===== src/rtl/string_led_pkg.sv =====
// Shared timing constants and FSM encoding for the single-wire LED string link.
// Receiver and transmitter both import this so their pulse timing agrees.
package string_led_pkg;

  localparam int CNT_W            = 16;
  localparam int T1H_MIN_DEF      = 24;
  localparam int HIGH_MAX_DEF     = 64;
  localparam int RESET_CYCLES_DEF = 2000;
  localparam int NB_BITS_DEF      = 24;

  // Transmitter pulse shapes, in clk cycles
  localparam int TX_T0H    = 16;
  localparam int TX_T1H    = 32;
  localparam int TX_PERIOD = 50;

  typedef enum logic [1:0] {
    IDLE,
    HIGH,
    LOW,
    FORWARD
  } state_t;

  function automatic logic [CNT_W-1:0] sat_inc(input logic [CNT_W-1:0] v);
    return (&v) ? v : v + CNT_W'(1);
  endfunction

endpackage


===== src/rtl/string_led_receiver_edge_detect.sv =====
// Two-flop synchroniser for the asynchronous data wire, plus rise/fall strobes
// derived from the synchronised level.
module string_led_edge_detect (
  input  logic clk,
  input  logic rst_n,
  input  logic din,
  output logic din_s,
  output logic rise,
  output logic fall
);

  logic sync1;
  logic sync2;
  logic prev;

  always_ff @(posedge clk or negedge rst_n) begin
    if (!rst_n) begin
      sync1 <= 1'b0;
      sync2 <= 1'b0;
      prev  <= 1'b0;
    end else begin
      sync1 <= din;
      sync2 <= sync1;
      prev  <= sync2;
    end
  end

  assign din_s = sync2;
  assign rise  = sync2 & ~prev;
  assign fall  = ~sync2 & prev;

endmodule


===== src/rtl/string_led_receiver.sv =====
// Single-wire LED-string pixel receiver: captures the first pixel after a latch,
// then forwards the remaining stream downstream until the next reset code.
//
// state   | meaning
// IDLE    | waiting for first rising edge (or, after a pulse error, for a reset code)
// HIGH    | measuring a high pulse
// LOW     | between bits of the pixel being captured
// FORWARD | own pixel captured; repeating din_s on dout until a reset code
module string_led_receiver
  import string_led_pkg::*;
#(
  parameter int T1H_MIN      = T1H_MIN_DEF,
  parameter int HIGH_MAX     = HIGH_MAX_DEF,
  parameter int RESET_CYCLES = RESET_CYCLES_DEF,
  parameter int NB_BITS      = NB_BITS_DEF
) (
  input  logic               clk,
  input  logic               rst_n,
  input  logic               din,
  output logic               dout,
  output logic [NB_BITS-1:0] pixel_data,
  output logic               pixel_valid,
  output logic               latch,
  output logic               error
);

  localparam int BW = $clog2(NB_BITS + 1);

  logic din_s, rise, fall;

  string_led_edge_detect u_edge (
    .clk   (clk),
    .rst_n (rst_n),
    .din   (din),
    .din_s (din_s),
    .rise  (rise),
    .fall  (fall)
  );

  state_t             state, state_nxt;
  logic [CNT_W-1:0]   high_cnt, high_nxt;
  logic [CNT_W-1:0]   low_cnt, low_inc;
  logic [BW-1:0]      bit_cnt, bit_nxt;
  logic [NB_BITS-1:0] shift, shift_nxt, pdata_nxt;
  logic               wait_rst, wait_nxt;
  logic               pv_nxt, latch_nxt, err_nxt, dout_nxt;
  logic               reset_code, bit_val;

  always_ff @(posedge clk or negedge rst_n) begin
    if (!rst_n) begin
      state       <= IDLE;
      high_cnt    <= '0;
      low_cnt     <= '0;
      bit_cnt     <= '0;
      shift       <= '0;
      wait_rst    <= 1'b0;
      pixel_data  <= '0;
      pixel_valid <= 1'b0;
      latch       <= 1'b0;
      error       <= 1'b0;
      dout        <= 1'b0;
    end else begin
      state       <= state_nxt;
      high_cnt    <= high_nxt;
      low_cnt     <= din_s ? '0 : low_inc;
      bit_cnt     <= bit_nxt;
      shift       <= shift_nxt;
      wait_rst    <= wait_nxt;
      pixel_data  <= pdata_nxt;
      pixel_valid <= pv_nxt;
      latch       <= latch_nxt;
      error       <= err_nxt;
      dout        <= dout_nxt;
    end
  end

  // Reset code fires on the RESET_CYCLES-th consecutive low cycle itself.
  assign low_inc    = sat_inc(low_cnt);
  assign reset_code = !din_s && (low_inc >= CNT_W'(RESET_CYCLES));
  assign bit_val    = (high_cnt >= CNT_W'(T1H_MIN));

  always_comb begin
    state_nxt = state;
    high_nxt  = high_cnt;
    bit_nxt   = bit_cnt;
    shift_nxt = shift;
    wait_nxt  = wait_rst;
    pdata_nxt = pixel_data;
    pv_nxt    = 1'b0;
    latch_nxt = 1'b0;
    err_nxt   = 1'b0;
    dout_nxt  = 1'b0;
    case (state)
      IDLE: begin
        if (wait_rst) begin
          if (reset_code) begin
            latch_nxt = 1'b1;
            wait_nxt  = 1'b0;
          end
        end else if (rise) begin
          state_nxt = HIGH;
          high_nxt  = CNT_W'(1);
        end
      end
      HIGH: begin
        if (fall) begin
          shift_nxt = {shift[NB_BITS-2:0], bit_val};
          if (bit_cnt == BW'(NB_BITS - 1)) begin
            pdata_nxt = shift_nxt;
            pv_nxt    = 1'b1;
            bit_nxt   = '0;
            state_nxt = FORWARD;
          end else begin
            bit_nxt   = bit_cnt + BW'(1);
            state_nxt = LOW;
          end
        end else if (din_s) begin
          high_nxt = sat_inc(high_cnt);
          if (high_nxt > CNT_W'(HIGH_MAX)) begin
            err_nxt   = 1'b1;
            wait_nxt  = 1'b1;
            bit_nxt   = '0;
            state_nxt = IDLE;
          end
        end
      end
      LOW: begin
        // Only partial pixels live in LOW, so a reset code here is a truncation.
        if (reset_code) begin
          latch_nxt = 1'b1;
          err_nxt   = 1'b1;
          bit_nxt   = '0;
          state_nxt = IDLE;
        end else if (rise) begin
          state_nxt = HIGH;
          high_nxt  = CNT_W'(1);
        end
      end
      FORWARD: begin
        if (reset_code) begin
          latch_nxt = 1'b1;
          bit_nxt   = '0;
          state_nxt = IDLE;
        end else begin
          dout_nxt = din_s;
        end
      end
      default: state_nxt = IDLE;
    endcase
  end

endmodule


===== config.mk =====
export PLATFORM = ihp-sg13g2
export DESIGN_NAME = string_led_receiver
export DESIGN_NICKNAME = d
export VERILOG_FILES = /design/src/rtl/string_led_pkg.sv /design/src/rtl/string_led_receiver_edge_detect.sv /design/src/rtl/string_led_receiver.sv
export SDC_FILE = /design/constraint.sdc
export NUM_CORES = 1
export LEC_CHECK = 0
export ABC_AREA = 1
export BUFFER_PORTS_ARGS = -buffer_cell sg13g2_buf_4
export CAP_MARGIN = 20
export CORE_MARGIN = 20
export CORE_UTILIZATION = 30
export CTS_BUF_LIST = sg13g2_buf_8
export CTS_CLUSTER_DIAMETER = 30
export CTS_CLUSTER_SIZE = 7
export DETAILED_ROUTE_END_ITERATION = 6
export PLACE_DENSITY_LB_ADDON = 0.08
export SYNTH_ARGS = -nofsm -noshare
export SYNTH_HDL_FRONTEND = slang
export SYNTH_SLANG_ARGS = --single-unit

===== constraint.sdc =====
create_clock -name clk -period 2.4 [get_ports clk]
set_input_delay 0.12 -clock clk [delete_from_list [all_inputs] [get_ports clk]]
set_output_delay 0.12 -clock clk [all_outputs]
set_load 0.03 [all_outputs]

### Yosys cells after proc, flatten, opt, wreduce, memory -nomap -nowiden

Index checks and enable logic that the tools add are counted.

* input bits: 3
* register bits after elaboration: 94
* output and inout bits: 28
* word-level logic and storage cells: 94

* mux-type cells: 42
* eq/ne operators: 13
* reduce and logical (&&, ||, !) cells: 15
* bitwise operators: 4
* order comparisons: 3
* add/sub/neg operators: 3

Operators with widths (number)
* 16-bit two-way mux: 8
* 16-bit one-hot mux with 3 select lines: 1
* 16-bit by 1-bit adder with 16-bit output, second input constant: 2
* 16-bit AND reduction: 2
* 5-bit two-way mux: 5
* 16-bit by 11-bit greater-or-equal comparator with 1-bit output, second input constant: 1
* 16-bit by 5-bit greater-or-equal comparator with 1-bit output, second input constant: 1
* 16-bit by 7-bit greater-than comparator with 1-bit output, second input constant: 1
* 1-bit two-way mux: 16
* 2-bit two-way mux: 7
* 4-bit AND reduction: 3
* 2-bit != test, second input constant: 5
* 5-bit one-hot mux with 2 select lines: 1
* 2-bit one-hot mux with 4 select lines: 1
* 1-bit one-hot mux with 2 select lines: 3
* 5-bit by 1-bit adder with 5-bit output, second input constant: 1
* 5-bit == test, second input constant: 1
* 5-bit AND reduction: 1
* 2-bit == test, second input constant: 2
* 2-bit by 1-bit != test with 1-bit output, second input constant: 2
* 2-bit nonzero test: 2
* 3-bit by 2-bit != test with 1-bit output, second input constant: 1
* 3-bit != test, second input constant: 1
* 3-bit AND reduction: 1
* 9 further kinds: 11

### Longest topological paths before layout

Gate-level depths: netlist of the first run.

* depth after elaboration: 7
* depth in mapped cells: 19
* gate-level depth less buffers: 19

### Hierarchy

From an unflattened synthesis of the first run, not the netlist that was laid out.

* cells, all modules: 493
* area total of the unflattened synthesis: 8097.7 um^2

By module, submodules not included
* string_led_receiver: instances 1, area an instance 7914.4 um^2, sequential area each 4458.0 um^2, cells each 486
* string_led_edge_detect: instances 1, area an instance 183.3 um^2, sequential area each 147.0 um^2, cells each 7

### Worst setup path before layout of the first run

Ideal clock, no wire load.

* path type: flip-flop to flip-flop
* start point: register high_cnt[1]
* end point: register state[0]
* cell stages (with the launch flop): 20
* path slack: 0.529 ns
* arrival: 1.751 ns
* clock period less this slack: 1.871 ns
* data required time: 2.281 ns
* buffers on the path: 0
* library setup time: 0.119 ns
* path through: dfrbpq_1 -> nand2_2 -> nor2_2 -> nand2b_2 -> nor2_2 -> nand2_2 -> nor2_2 -> nand3_1 -> nor2_2 -> nand2_2 -> nor2_2 -> nand2_2 -> nor3_2 -> nor2b_2 -> inv_1 -> o21ai_1 -> a21oi_1 -> nand2_1 -> nand2_1 -> nand2_1

* longest elaborated chain between the ends: 5
* elaborated cells on any way between the ends: 6
* those cells by class: add/sub: 1; order compare: 1; eq/ne: 1; mux: 1; reduce/logical: 2

Ends and longest elaborated chain
* from (decl): RTL line string_led_receiver.sv:41 `logic [CNT_W-1:0] high_cnt, high_nxt;`
* from (signal assigned): RTL line string_led_receiver.sv:64 `high_cnt <= high_nxt;`
* 16-bit by 1-bit adder with 16-bit output or 16-bit AND reduction (tied branches): RTL line string_led_pkg.sv:24 `return (&v) ? v : v + CNT_W'(1);`
* 16-bit two-way mux (*): RTL line string_led_pkg.sv:24
* 16-bit by 7-bit greater-than comparator with 1-bit output (*): RTL line string_led_receiver.sv:119 `if (high_nxt > CNT_W'(HIGH_MAX)) begin`
* 3-bit != test (no source line) (*)
* 4-bit AND reduction (no source line) (*)
* to (signal assigned): RTL line string_led_receiver.sv:63 `state <= state_nxt;`
* to (decl): RTL line string_led_receiver.sv:40 `state_t state, state_nxt;`

Every way passes the cells marked *; elsewhere a longest branch is shown, timed or not.
A chain may end at the register's enable or synchronous reset.

### Final worst setup path of the first run

* start point: register low_cnt[0]
* end point: register bit_cnt[4]

* longest elaborated chain between the ends: 6
* elaborated cells on any way between the ends: 7
* those cells by class: add/sub: 1; order compare: 1; eq/ne: 1; mux: 1; reduce/logical: 3

Ends and longest elaborated chain
* from (decl): RTL line string_led_receiver.sv:42 `logic [CNT_W-1:0] low_cnt, low_inc;`
* from (signal assigned): RTL line string_led_receiver.sv:65 `low_cnt <= din_s ? '0 : low_inc;`
* 16-bit by 1-bit adder with 16-bit output or 16-bit AND reduction (tied branches): RTL line string_led_pkg.sv:24
* 16-bit two-way mux (*): RTL line string_led_pkg.sv:24
* 16-bit by 11-bit greater-or-equal comparator with 1-bit output (*): RTL line string_led_receiver.sv:79 `assign reset_code = !din_s && (low_inc >= CNT_W'(RESET_CYCLES));`
* 1-bit logical AND (*): RTL line string_led_receiver.sv:79
* 2-bit by 1-bit != test with 1-bit output (no source line) (*)
* 4-bit AND reduction (no source line) (*)
* to (signal assigned): RTL line string_led_receiver.sv:66 `bit_cnt <= bit_nxt;`
* to (decl): RTL line string_led_receiver.sv:43 `logic [BW-1:0] bit_cnt, bit_nxt;`

Marks and branches as above.

==> summary.md, run 1 <==
| Metric | Value |
|---|---|
| Outcome | `finished, violations left` |
| Failing checks | `fanout limit` |
| Number of antenna cells inserted | `0` |
| Netlist cell types | `25` |
| Most common cell after layout, fill and taps aside | `dfrbpq_1` |
| Share of layout cells above drive strength 1 | `13.7%` |
| DIE WIDTH | `200 µm` |
| H-tree level count | `4` |
| CTS tree | `built` |
| Core Util, Final | `35.3%` |
| Std cell rows | `41` |
| Critical path arrival | `2.23 ns` |
| Nets@finish | `534` |
| FMAX | `0.472 GHz` |
| Comb pwr share | `4.6%` |
| Avg Inst Size Synth | `16.8 µm²` |
| Die Span Y | `200 µm` |
| Synthesis Warnings | `1` |
| RSZ-0062 raised after global routing | `no` |
| Power Dens Cells | `373 nW/µm²` |
| Sequential fraction of the synthesis area | `59.8%` |
| Worst reg2reg path startpoint | `low_cnt[0]` |
| Total of max-cap violations | `0` |
| Sw Ratio | `15.6%` |
| Placed cell area | `8320 µm²` |
| First-pass detailed-route iteration total | `4` |
| Detail Route Antenna Nets | `0` |
| Setup TNS | `0 ns` |
| Setup crit end kind | `register` |
| Reg2reg end | `bit_cnt[4]` |
| Root Driver | `buf_8` |
| Largest cells by area after synthesis | `dfrbpq_1 (60%), o21ai_1 (8.2%), nand2_1 (7.3%)` |
| Die area | `40,100 µm²` |
| Worst Tran Pin Value | `0.382 ns` |
| Max-fanout violation count | `1` |
| P_int | `2750 µW` |
| TAP cells | `0` |
| Congestion Overflow GR | `0` |
| Net Switching | `510 µW` |
| Final min period | `2.12 ns` |
| IO Port Bufs | `30` |
| R2R Setup Slk | `0.28 ns` |
| Worst-case clock buffer depth | `2` |
| Largest net degree at the start of global routing | `17` |
| Initial DRC count | `126` |
| Area delta synth->final | `13.5%` |
| Seq cells post-synth | `94` |
| Initial antenna violation count | `0` |
| Residual DRC | `0` |
| Num CTS Buffers | `17` |
| Final WL | `12.4 mm` |
| Worst setup SP type | `register` |
| Worst EP required | `2.51 ns` |
| Crit path kind | `reg -> reg` |
| Final Cycle Share | `88.2%` |
| Post-Synthesis Cells | `458` |
| Later-pin clock latency in the skew report | `0.23 ns` |
| First-pass GRT wire length | `20.0 mm` |
| Lkg Pwr | `1.04 µW` |
| Final WS setup | `0.283 ns` |
| Yosys top cell by area | `dfrbpq_1` |
| CORE AREA | `24,800 µm²` |
| Peak VDD IR | `4720 µV` |
| Reg clk slew, reported paths | `0.03 ns` |
| Final hold vios | `0` |
| DR WL Metal4 | `82 µm` |
| Reg power frac | `67.8%` |
| Finish-stage setup viols | `0` |
| Hold WC Path Type | `in -> async` |
| Net Count, Synth | `461` |
| Routed wire length per instance | `23.3 µm` |
| DR vias/cell | `5.92` |
| Clk sink count | `94` |
| Worst Reg-to-Reg Cells | `15` |
| Slew Limit Fails | `0` |
| DR vias | `3,144` |
| Setup bufs post-CTS | `0` |
| Syn Std Cell Area | `7700 µm²` |
| Top-area cell type share of the netlist area | `59.8%` |
| Fill cell count | `1,609` |
| Clock power frac | `27.6%` |
| Fin cells | `531` |
| Cells after DPL | `511` |
| Setup crit start | `low_cnt[0]` |
| CTS Hold Bufs | `1` |
| Crit Path Max Fanout | `5` |
| Setup Skew | `0.00916 ns` |
| Worst relative slew slack | `84.8%` |
| Routability Congestion | `0.471` |
| HPWL Detailed | `9.20 mm` |
| Dpl ws | `0.253 ns` |
| Tot GR Track Use | `4.38%` |
| Commonest non-fill, non-tap cells in the layout | `dfrbpq_1 (94), nand2_1 (78), o21ai_1 (70)` |
| Initial Utilization | `31.1%` |
| Vias in the first global route | `3,412` |
| I/O pins | `31` |
| WL Metal3 | `5.92 mm` |
| CTS-repair resized insts | `0` |
| Metal2 WL | `6.33 mm` |
| Fin area | `8740 µm²` |
==> Yosys cell counts <==
cell and count:
dfrbpq_1 94, nand2_1 78, o21ai_1 70, inv_1 66
a21oi_1 31, nand3_1 18, xnor2_1 17, nor2_1 16
buf_1 15, nand2_2 8, nor2_2 8, nand4_1 5
nor2b_1 5, nor3_2 5, a21o_1 4, nand2b_1 4
nor4_1 3, a22oi_1 2, mux2_1 2, xor2_1 2
and2_1 1, nand2b_2 1, nand3b_1 1, nor2b_2 1
nor3_1 1
==> flip-flops by register name, indices dropped and copies added, names as in the netlist <==
register      flops
wait_rst          1
pixel_data       24
u_edge.sync1      1
shift            23
low_cnt          16
pixel_valid       1
bit_cnt           5
dout              1
state             2
u_edge.prev       1
u_edge.din_s      1
latch             1
high_cnt         16
error             1
==> power by group through the flow <==
stage	clock network [µW]	registers [µW]	logic [µW]
2_1_floorplan	0	2230	96.1
3_3_place_gp	0	2230	150
3_5_place_dp	0	2230	152
4_1_cts	935	2210	153
5_1_grt	984	2210	174
6_report	900	2210	151
==> worst max-delay path, stage by stage, from the launching register on <==
cell and delay, ns:
dfrbpq_1 0.21, nand2_2 0.08, nor3_2 0.15, nand4_1 0.25
nor3_2 0.19, nand4_1 0.29, nor3_2 0.13, nand3_1 0.15
nand2_1 0.06, nor2b_1 0.04, nor2_2 0.05, nand2_2 0.05
a21oi_1 0.12, nand2_2 0.12, nand3_1 0.06, nand2_1 0.05
==> cell type report <==
class / instances / area (µm²) / share of cell area (%)
Sequential cell: 94 / 4600 / 52.7
Timing Repair Buffer: 69 / 738 / 8.45
Clock buffer: 17 / 401 / 4.59
Clock inverter: 2 / 10.9 / 0.125
Multi-Input combinational cell: 283 / 2630 / 30.1
Inverter: 66 / 359 / 4.11
==> stage by stage <==
stage	hold WS (ns)	power, µW
global route	0.0714	3370
floorplan	0.152	2320
detailed placement	0.188	2380
CTS	0.0792	3300
global placement	0.190	2380
finish	0.0863	3260
==> cells by family (layout without fill, tap and decap cells) <==
logic type	after synthesis	count (layout)	share of synthesized area [%]
flops	94	94	59.8
xor+xnor	19	19	3.58
buf+inv	81	154	6.08
compound gates	107	107	12.8
mux	2	2	0.471
simple gates	155	155	17.2
==> how the worst max path moves through the flow <==
stage | slack, ns | to | depth (start not counted)
after CTS | 0.26 | bit_cnt[0] | 15
after global routing | 0.0008 | state[0] | 13
after detailed placement | 0.25 | bit_cnt[4] | 15
final | 0.28 | bit_cnt[4] | 15
after floorplan | 0.53 | state[0] | 19
after global placement | 0.32 | bit_cnt[3] | 15
==> routing by layer <==
layer / global-route usage, % / share of wire (%) / up-vias
Metal1: - / - / 1708
Metal2: 9.81 / 51 / 1407
Metal3: 7.87 / 48 / 27
Metal4: 0 / 0.66 / 2
Metal5: 0 / 0.089 / -
Note: power is estimated with default switching activity, not from simulation.
==> run 2: changes to the inputs <==
CORE_ASPECT_RATIO = 0.7   (was not set)
==> run 2 against run 1 <==
  * The run still ends with fanout limit unresolved
  * Flip-flop and latch count unchanged
  * Wire length decreased by 1.6%
  * Clock power is 1% higher
  * First-iteration DRC count fell by 37%
  * Via count decreased by 1.1%
  * Total power grew 0.24%
  * Design area grew 0.23%
  * Critical path depth unchanged
  * Hold slack improved by 0.0087 ns
  * Worst setup slack worse by 0.019 ns
==> summary.md, run 2 (synthesis results as in run 1) <==
| Metric | Value |
|---|---|
| CTS tree | `built` |
| Commonest non-fill, non-tap cells in the layout | `dfrbpq_1 (94), nand2_1 (78), o21ai_1 (70)` |
| Initial antenna violation count | `0` |
| RSZ-0062 raised after global routing | `no` |
| I/O pins | `31` |
| DIE WIDTH | `232 µm` |
| Max-fanout violation count | `1` |
| Final WL | `12.2 mm` |
| Setup TNS | `0 ns` |
| Die area | `40,300 µm²` |
| Hold WC Path Type | `in -> async` |
| Worst relative slew slack | `87.6%` |
| Total of max-cap violations | `0` |
| Worst EP required | `2.51 ns` |
| Worst Tran Pin Value | `0.310 ns` |
| Critical path arrival | `2.25 ns` |
| Die Span Y | `174 µm` |
| Setup crit end kind | `register` |
| Initial DRC count | `80` |
| Final hold vios | `0` |
| FMAX | `0.468 GHz` |
| Nets@finish | `537` |
| Crit Path Max Fanout | `5` |
| Largest Register | `pixel_data` |
| Share of layout cells above drive strength 1 | `13.5%` |
| DR vias/cell | `5.82` |
| Routed wire length per instance | `22.8 µm` |
| HPWL Detailed | `9.12 mm` |
| Peak VDD IR | `4550 µV` |
| Vias in the first global route | `3,498` |
| Area delta synth->final | `13.8%` |
| Setup Skew | `0.00568 ns` |
| Initial Utilization | `31.4%` |
| Finish-stage setup viols | `0` |
| Slew Limit Fails | `0` |
| Most common cell after layout, fill and taps aside | `dfrbpq_1` |
| Final Cycle Share | `89.0%` |
| Power Dens Cells | `373 nW/µm²` |
| Lkg Pwr | `1.03 µW` |
| Worst setup SP type | `register` |
| Reg clk slew, reported paths | `0.03 ns` |
| Largest net degree at the start of global routing | `17` |
| Crit path kind | `reg -> reg` |
| Root Driver | `buf_8` |
| First-pass detailed-route iteration total | `4` |
| Residual DRC | `0` |
| R2R Setup Slk | `0.26 ns` |
| Number of antenna cells inserted | `0` |
| TAP cells | `0` |
| Reg2reg end | `bit_cnt[2]` |
| Failing checks | `fanout limit` |
| CORE AREA | `24,600 µm²` |
| Tot GR Track Use | `4.30%` |
| Worst reg2reg path startpoint | `low_cnt[0]` |
| Std cell rows | `34` |
| Worst-case clock buffer depth | `2` |
| Congestion Overflow GR | `0` |
| H-tree level count | `4` |
| Routability Congestion | `0.490` |
| Final min period | `2.14 ns` |
| DR vias | `3,108` |
| Largest registers | `pixel_data: 24 flops, shift: 23 flops` |
| Outcome | `finished, violations left` |
| Core Util, Final | `35.7%` |
| Num CTS Buffers | `17` |
| First-pass GRT wire length | `20.3 mm` |
| Detail Route Antenna Nets | `0` |
| Worst Reg-to-Reg Cells | `15` |
| Largest register FFs | `24` |
| IO Port Bufs | `30` |
| Clk sink count | `94` |
| Later-pin clock latency in the skew report | `0.23 ns` |
-- run 2: cell type report --
type / count / area (µm²)
Fill cell: 1557 / 15800
Sequential cell: 94 / 4600
Clock buffer: 17 / 401
Timing Repair Buffer: 72 / 758
Multi-Input combinational cell: 283 / 2630
Clock inverter: 2 / 10.9
Inverter: 66 / 359
-- run 2: what timing repair did --
action,in CTS,in global routing
endpoints found under the setup margin,0,6
hold buffers,1,0
setup buffers,0,1
endpoints found under the hold margin,1,0
resized for setup,0,0
-- run 2: layer usage --
layer   vias to the layer above  track usage [%]  routed length (µm)
Metal1                     1709                -                   -
Metal4                        0                0                  62
Metal2                     1383             8.56                5610
Metal3                       16             8.56                6490
Metal5                        -                0                   0
-- run 2: worst max-delay path by stage --
| stage | startpoint | to | cells after the start |
|---|---|---|---|
| floorplan | high_cnt[1] | state[0] | 19 |
| finish | low_cnt[0] | bit_cnt[2] | 15 |
| CTS | low_cnt[0] | bit_cnt[2] | 15 |
| global placement | low_cnt[0] | bit_cnt[2] | 15 |
| detailed placement | low_cnt[0] | bit_cnt[0] | 15 |
| global route | low_cnt[0] | bit_cnt[4] | 15 |
-- run 2: per-stage QoR --
stage,cells,hold WS [ns],total power [µW],area [µm²],worst slack [ns]
6_report,534,0.0950,3270,8760,0.264
3_3_place_gp,513,0.185,2380,8320,0.322
5_1_grt,534,0.0799,3380,8760,0.0173
2_1_floorplan,458,0.152,2320,7700,0.529
3_5_place_dp,513,0.184,2380,8320,0.242
4_1_cts,533,0.0802,3310,8750,0.231
-- run 2: worst max-delay path: stages, from the launching register on --
cell      delay [ns]
dfrbpq_1        0.21
nand2_2         0.09
nor3_2          0.16
nand4_1         0.24
nor3_2          0.20
nand3_1         0.13
nor2_1          0.08
nand3_1         0.14
nor3_2          0.15
nor2_1          0.08
nor2_1          0.09
nand2_2         0.07
a21oi_1         0.15
nand2_2         0.13
nand3_1         0.06
nand2_1         0.05
-- run 2: power by group --
| part | internal (µW) | total, µW | switching, µW |
|---|---|---|---|
| Sequential | 2180 | 2210 | 29.3 |
| Clock | 518 | 910 | 391 |
| Combinational | 50.2 | 148 | 97.7 |
==> run 3: changes to the inputs <==
==> constraint.sdc (replaced) <==
create_clock -name clk -period 2.4 [get_ports clk]
set_input_delay 0.48 -clock clk [delete_from_list [all_inputs] [get_ports clk]]
set_output_delay 0.48 -clock clk [all_outputs]
set_load 0.03 [all_outputs]
==> run 3 against run 2 <==
  * The flow still finishes with violations (fanout limit)
  * Wire length rose by 2.4%
  * Sequential power barely moved
  * Core utilization barely moved
  * Critical path depth did not move
  * Final cell count rose by 0.19%
  * Via count rose by 1.4%
  * First-iteration DRC count rose by 13%
  * Design area fell by 0.10%
  * Worst setup slack improved by 0.012 ns
  * Clock-buffer cell count did not move
  * Non-clock buffer count rose by 1
  * Clock skew barely moved
  * Critical path type unchanged
  * Largest cell class unchanged
  * Highest routed layer is now Metal5
==> summary.md, run 3 (synthesis results as in run 1) <==
| Metric | Value |
|---|---|
| Worst-case clock buffer depth | `2` |
| Tot GR Track Use | `4.30%` |
| Worst Tran Pin Value | `0.351 ns` |
| Number of antenna cells inserted | `0` |
| Largest register FFs | `24` |
| Vias in the first global route | `3,413` |
| H-tree level count | `4` |
| WL Metal3 | `6.56 mm` |
| Worst EP required | `2.51 ns` |
| Initial Utilization | `31.4%` |
| Peak VDD IR | `7600 µV` |
| Lkg Pwr | `1.02 µW` |
| Worst setup SP type | `register` |
| Critical path arrival | `2.24 ns` |
| Std cell rows | `34` |
| Largest registers | `pixel_data: 24 flops, shift: 23 flops` |
| CORE AREA | `24,600 µm²` |
| Total of max-cap violations | `0` |
| DR vias | `3,152` |
| Routed wire length per instance | `23.3 µm` |
| Final Cycle Share | `88.5%` |
| Die Span Y | `174 µm` |
| Initial DRC count | `90` |
| Fill cell count | `1,600` |
| Power Dens Cells | `373 nW/µm²` |
| Share of layout cells above drive strength 1 | `13.3%` |
| Placed cell area | `8340 µm²` |
| Residual DRC | `0` |
| Max-fanout violation count | `1` |
| DR vias/cell | `5.89` |
| Setup bufs post-CTS | `0` |
| DR WL Metal4 | `54 µm` |
| Congestion Overflow GR | `0` |
| Outcome | `finished, violations left` |
| Commonest non-fill, non-tap cells in the layout | `dfrbpq_1 (94), nand2_1 (78), o21ai_1 (70)` |
| DIE WIDTH | `232 µm` |
| Area delta synth->final | `13.7%` |
| Reg clk slew, reported paths | `0.03 ns` |
| HPWL Detailed | `9.44 mm` |
| First-pass detailed-route iteration total | `5` |
| Root Driver | `buf_8` |
| Finish-stage setup viols | `0` |
| Hold slack | `0.191 ns` |
| FMAX | `0.471 GHz` |
| Routability Congestion | `0.493` |
| Failing checks | `fanout limit` |
| CTS Hold Bufs | `0` |
| CTS tree | `built` |
| Fin area | `8750 µm²` |
| Final WL | `12.4 mm` |
| CTS-repair resized insts | `0` |
| I/O pins | `31` |
| First-pass GRT wire length | `20.2 mm` |
| Metal2 WL | `5.82 mm` |
| Die area | `40,300 µm²` |
| Final hold vios | `0` |
| Hold WC Path Type | `reg -> reg` |
| Setup crit end kind | `register` |
| Num CTS Buffers | `17` |
| Slew Limit Fails | `0` |
| Setup TNS | `0 ns` |
| Most common cell after layout, fill and taps aside | `dfrbpq_1` |
| TAP cells | `0` |
| Clk sink count | `94` |
| Worst relative slew slack | `86.0%` |
| Largest net degree at the start of global routing | `17` |
| Largest Register | `pixel_data` |
| Setup Skew | `0.00569 ns` |
| Initial antenna violation count | `0` |
| Final min period | `2.12 ns` |
| Nets@finish | `538` |
| RSZ-0062 raised after global routing | `no` |
| Crit Path Max Fanout | `5` |
| IO Port Bufs | `30` |
| Later-pin clock latency in the skew report | `0.23 ns` |
| Crit path kind | `reg -> reg` |
| Detail Route Antenna Nets | `0` |
run 3: path summary, 6_finish.rpt:
path	startpoint	to	slack (ns)	cells past startpoint
hold reg to reg	u_edge.sync1	u_edge.din_s	0.19	0
min in group asynchronous	rst_n	pixel_data[20]	0.46	1
setup / recovery	low_cnt[0]	bit_cnt[0]	0.28	15
setup reg to reg	low_cnt[0]	bit_cnt[0]	0.28	15
hold / removal	u_edge.sync1	u_edge.din_s	0.19	0
max in group asynchronous	rst_n	high_cnt[15]	1.42	3
run 3: final cells by class:
type	count	area, µm²	share of cell area, %
clock inverter	2	10.9	0.124
inverter	66	359	4.10
timing repair buffer	73	749	8.56
multi-input combinational	283	2630	30.0
clock buffer	17	401	4.58
sequential	94	4600	52.6
run 3: power by group:
| group | switching (µW) | internal [µW] | total [µW] |
|---|---|---|---|
| sequential | 31.4 | 2180 | 2220 |
| clock | 386 | 518 | 906 |
| combinational | 97.9 | 49.9 | 148 |
run 3: per-layer routing:
layer,track usage [%],part of all wire (%),vias to the layer above
Metal5,0,0.10,-
Metal1,-,-,1710
Metal3,8.39,53,15
Metal2,8.80,47,1425
Metal4,0,0.43,2
run 3: through the flow:
| stage | util [%] | instances | worst slack [ns] | power, µW |
|---|---|---|---|---|
| 6_report | 35.7 | 535 | 0.276 | 3270 |
| 5_1_grt | 35.7 | 535 | 0.0159 | 3380 |
| 4_1_cts | 35.7 | 535 | 0.280 | 3310 |
| 3_3_place_gp | 34.0 | 516 | 0.327 | 2380 |
| 2_1_floorplan | - | 458 | 0.529 | 2320 |
| 3_5_place_dp | 34.0 | 516 | 0.284 | 2390 |
run 3: critical path: stages, from the launching register on:
cell,delay [ns]
dfrbpq_1,0.21
nand2_2,0.08
nor3_2,0.15
nand4_1,0.23
nor3_2,0.19
nand4_1,0.29
nor3_2,0.13
nand3_1,0.14
nand2_1,0.06
nor2b_1,0.04
nor2_2,0.05
nand2_2,0.05
a21oi_1,0.14
nand2_2,0.13
nand3_1,0.06
nand2_1,0.04
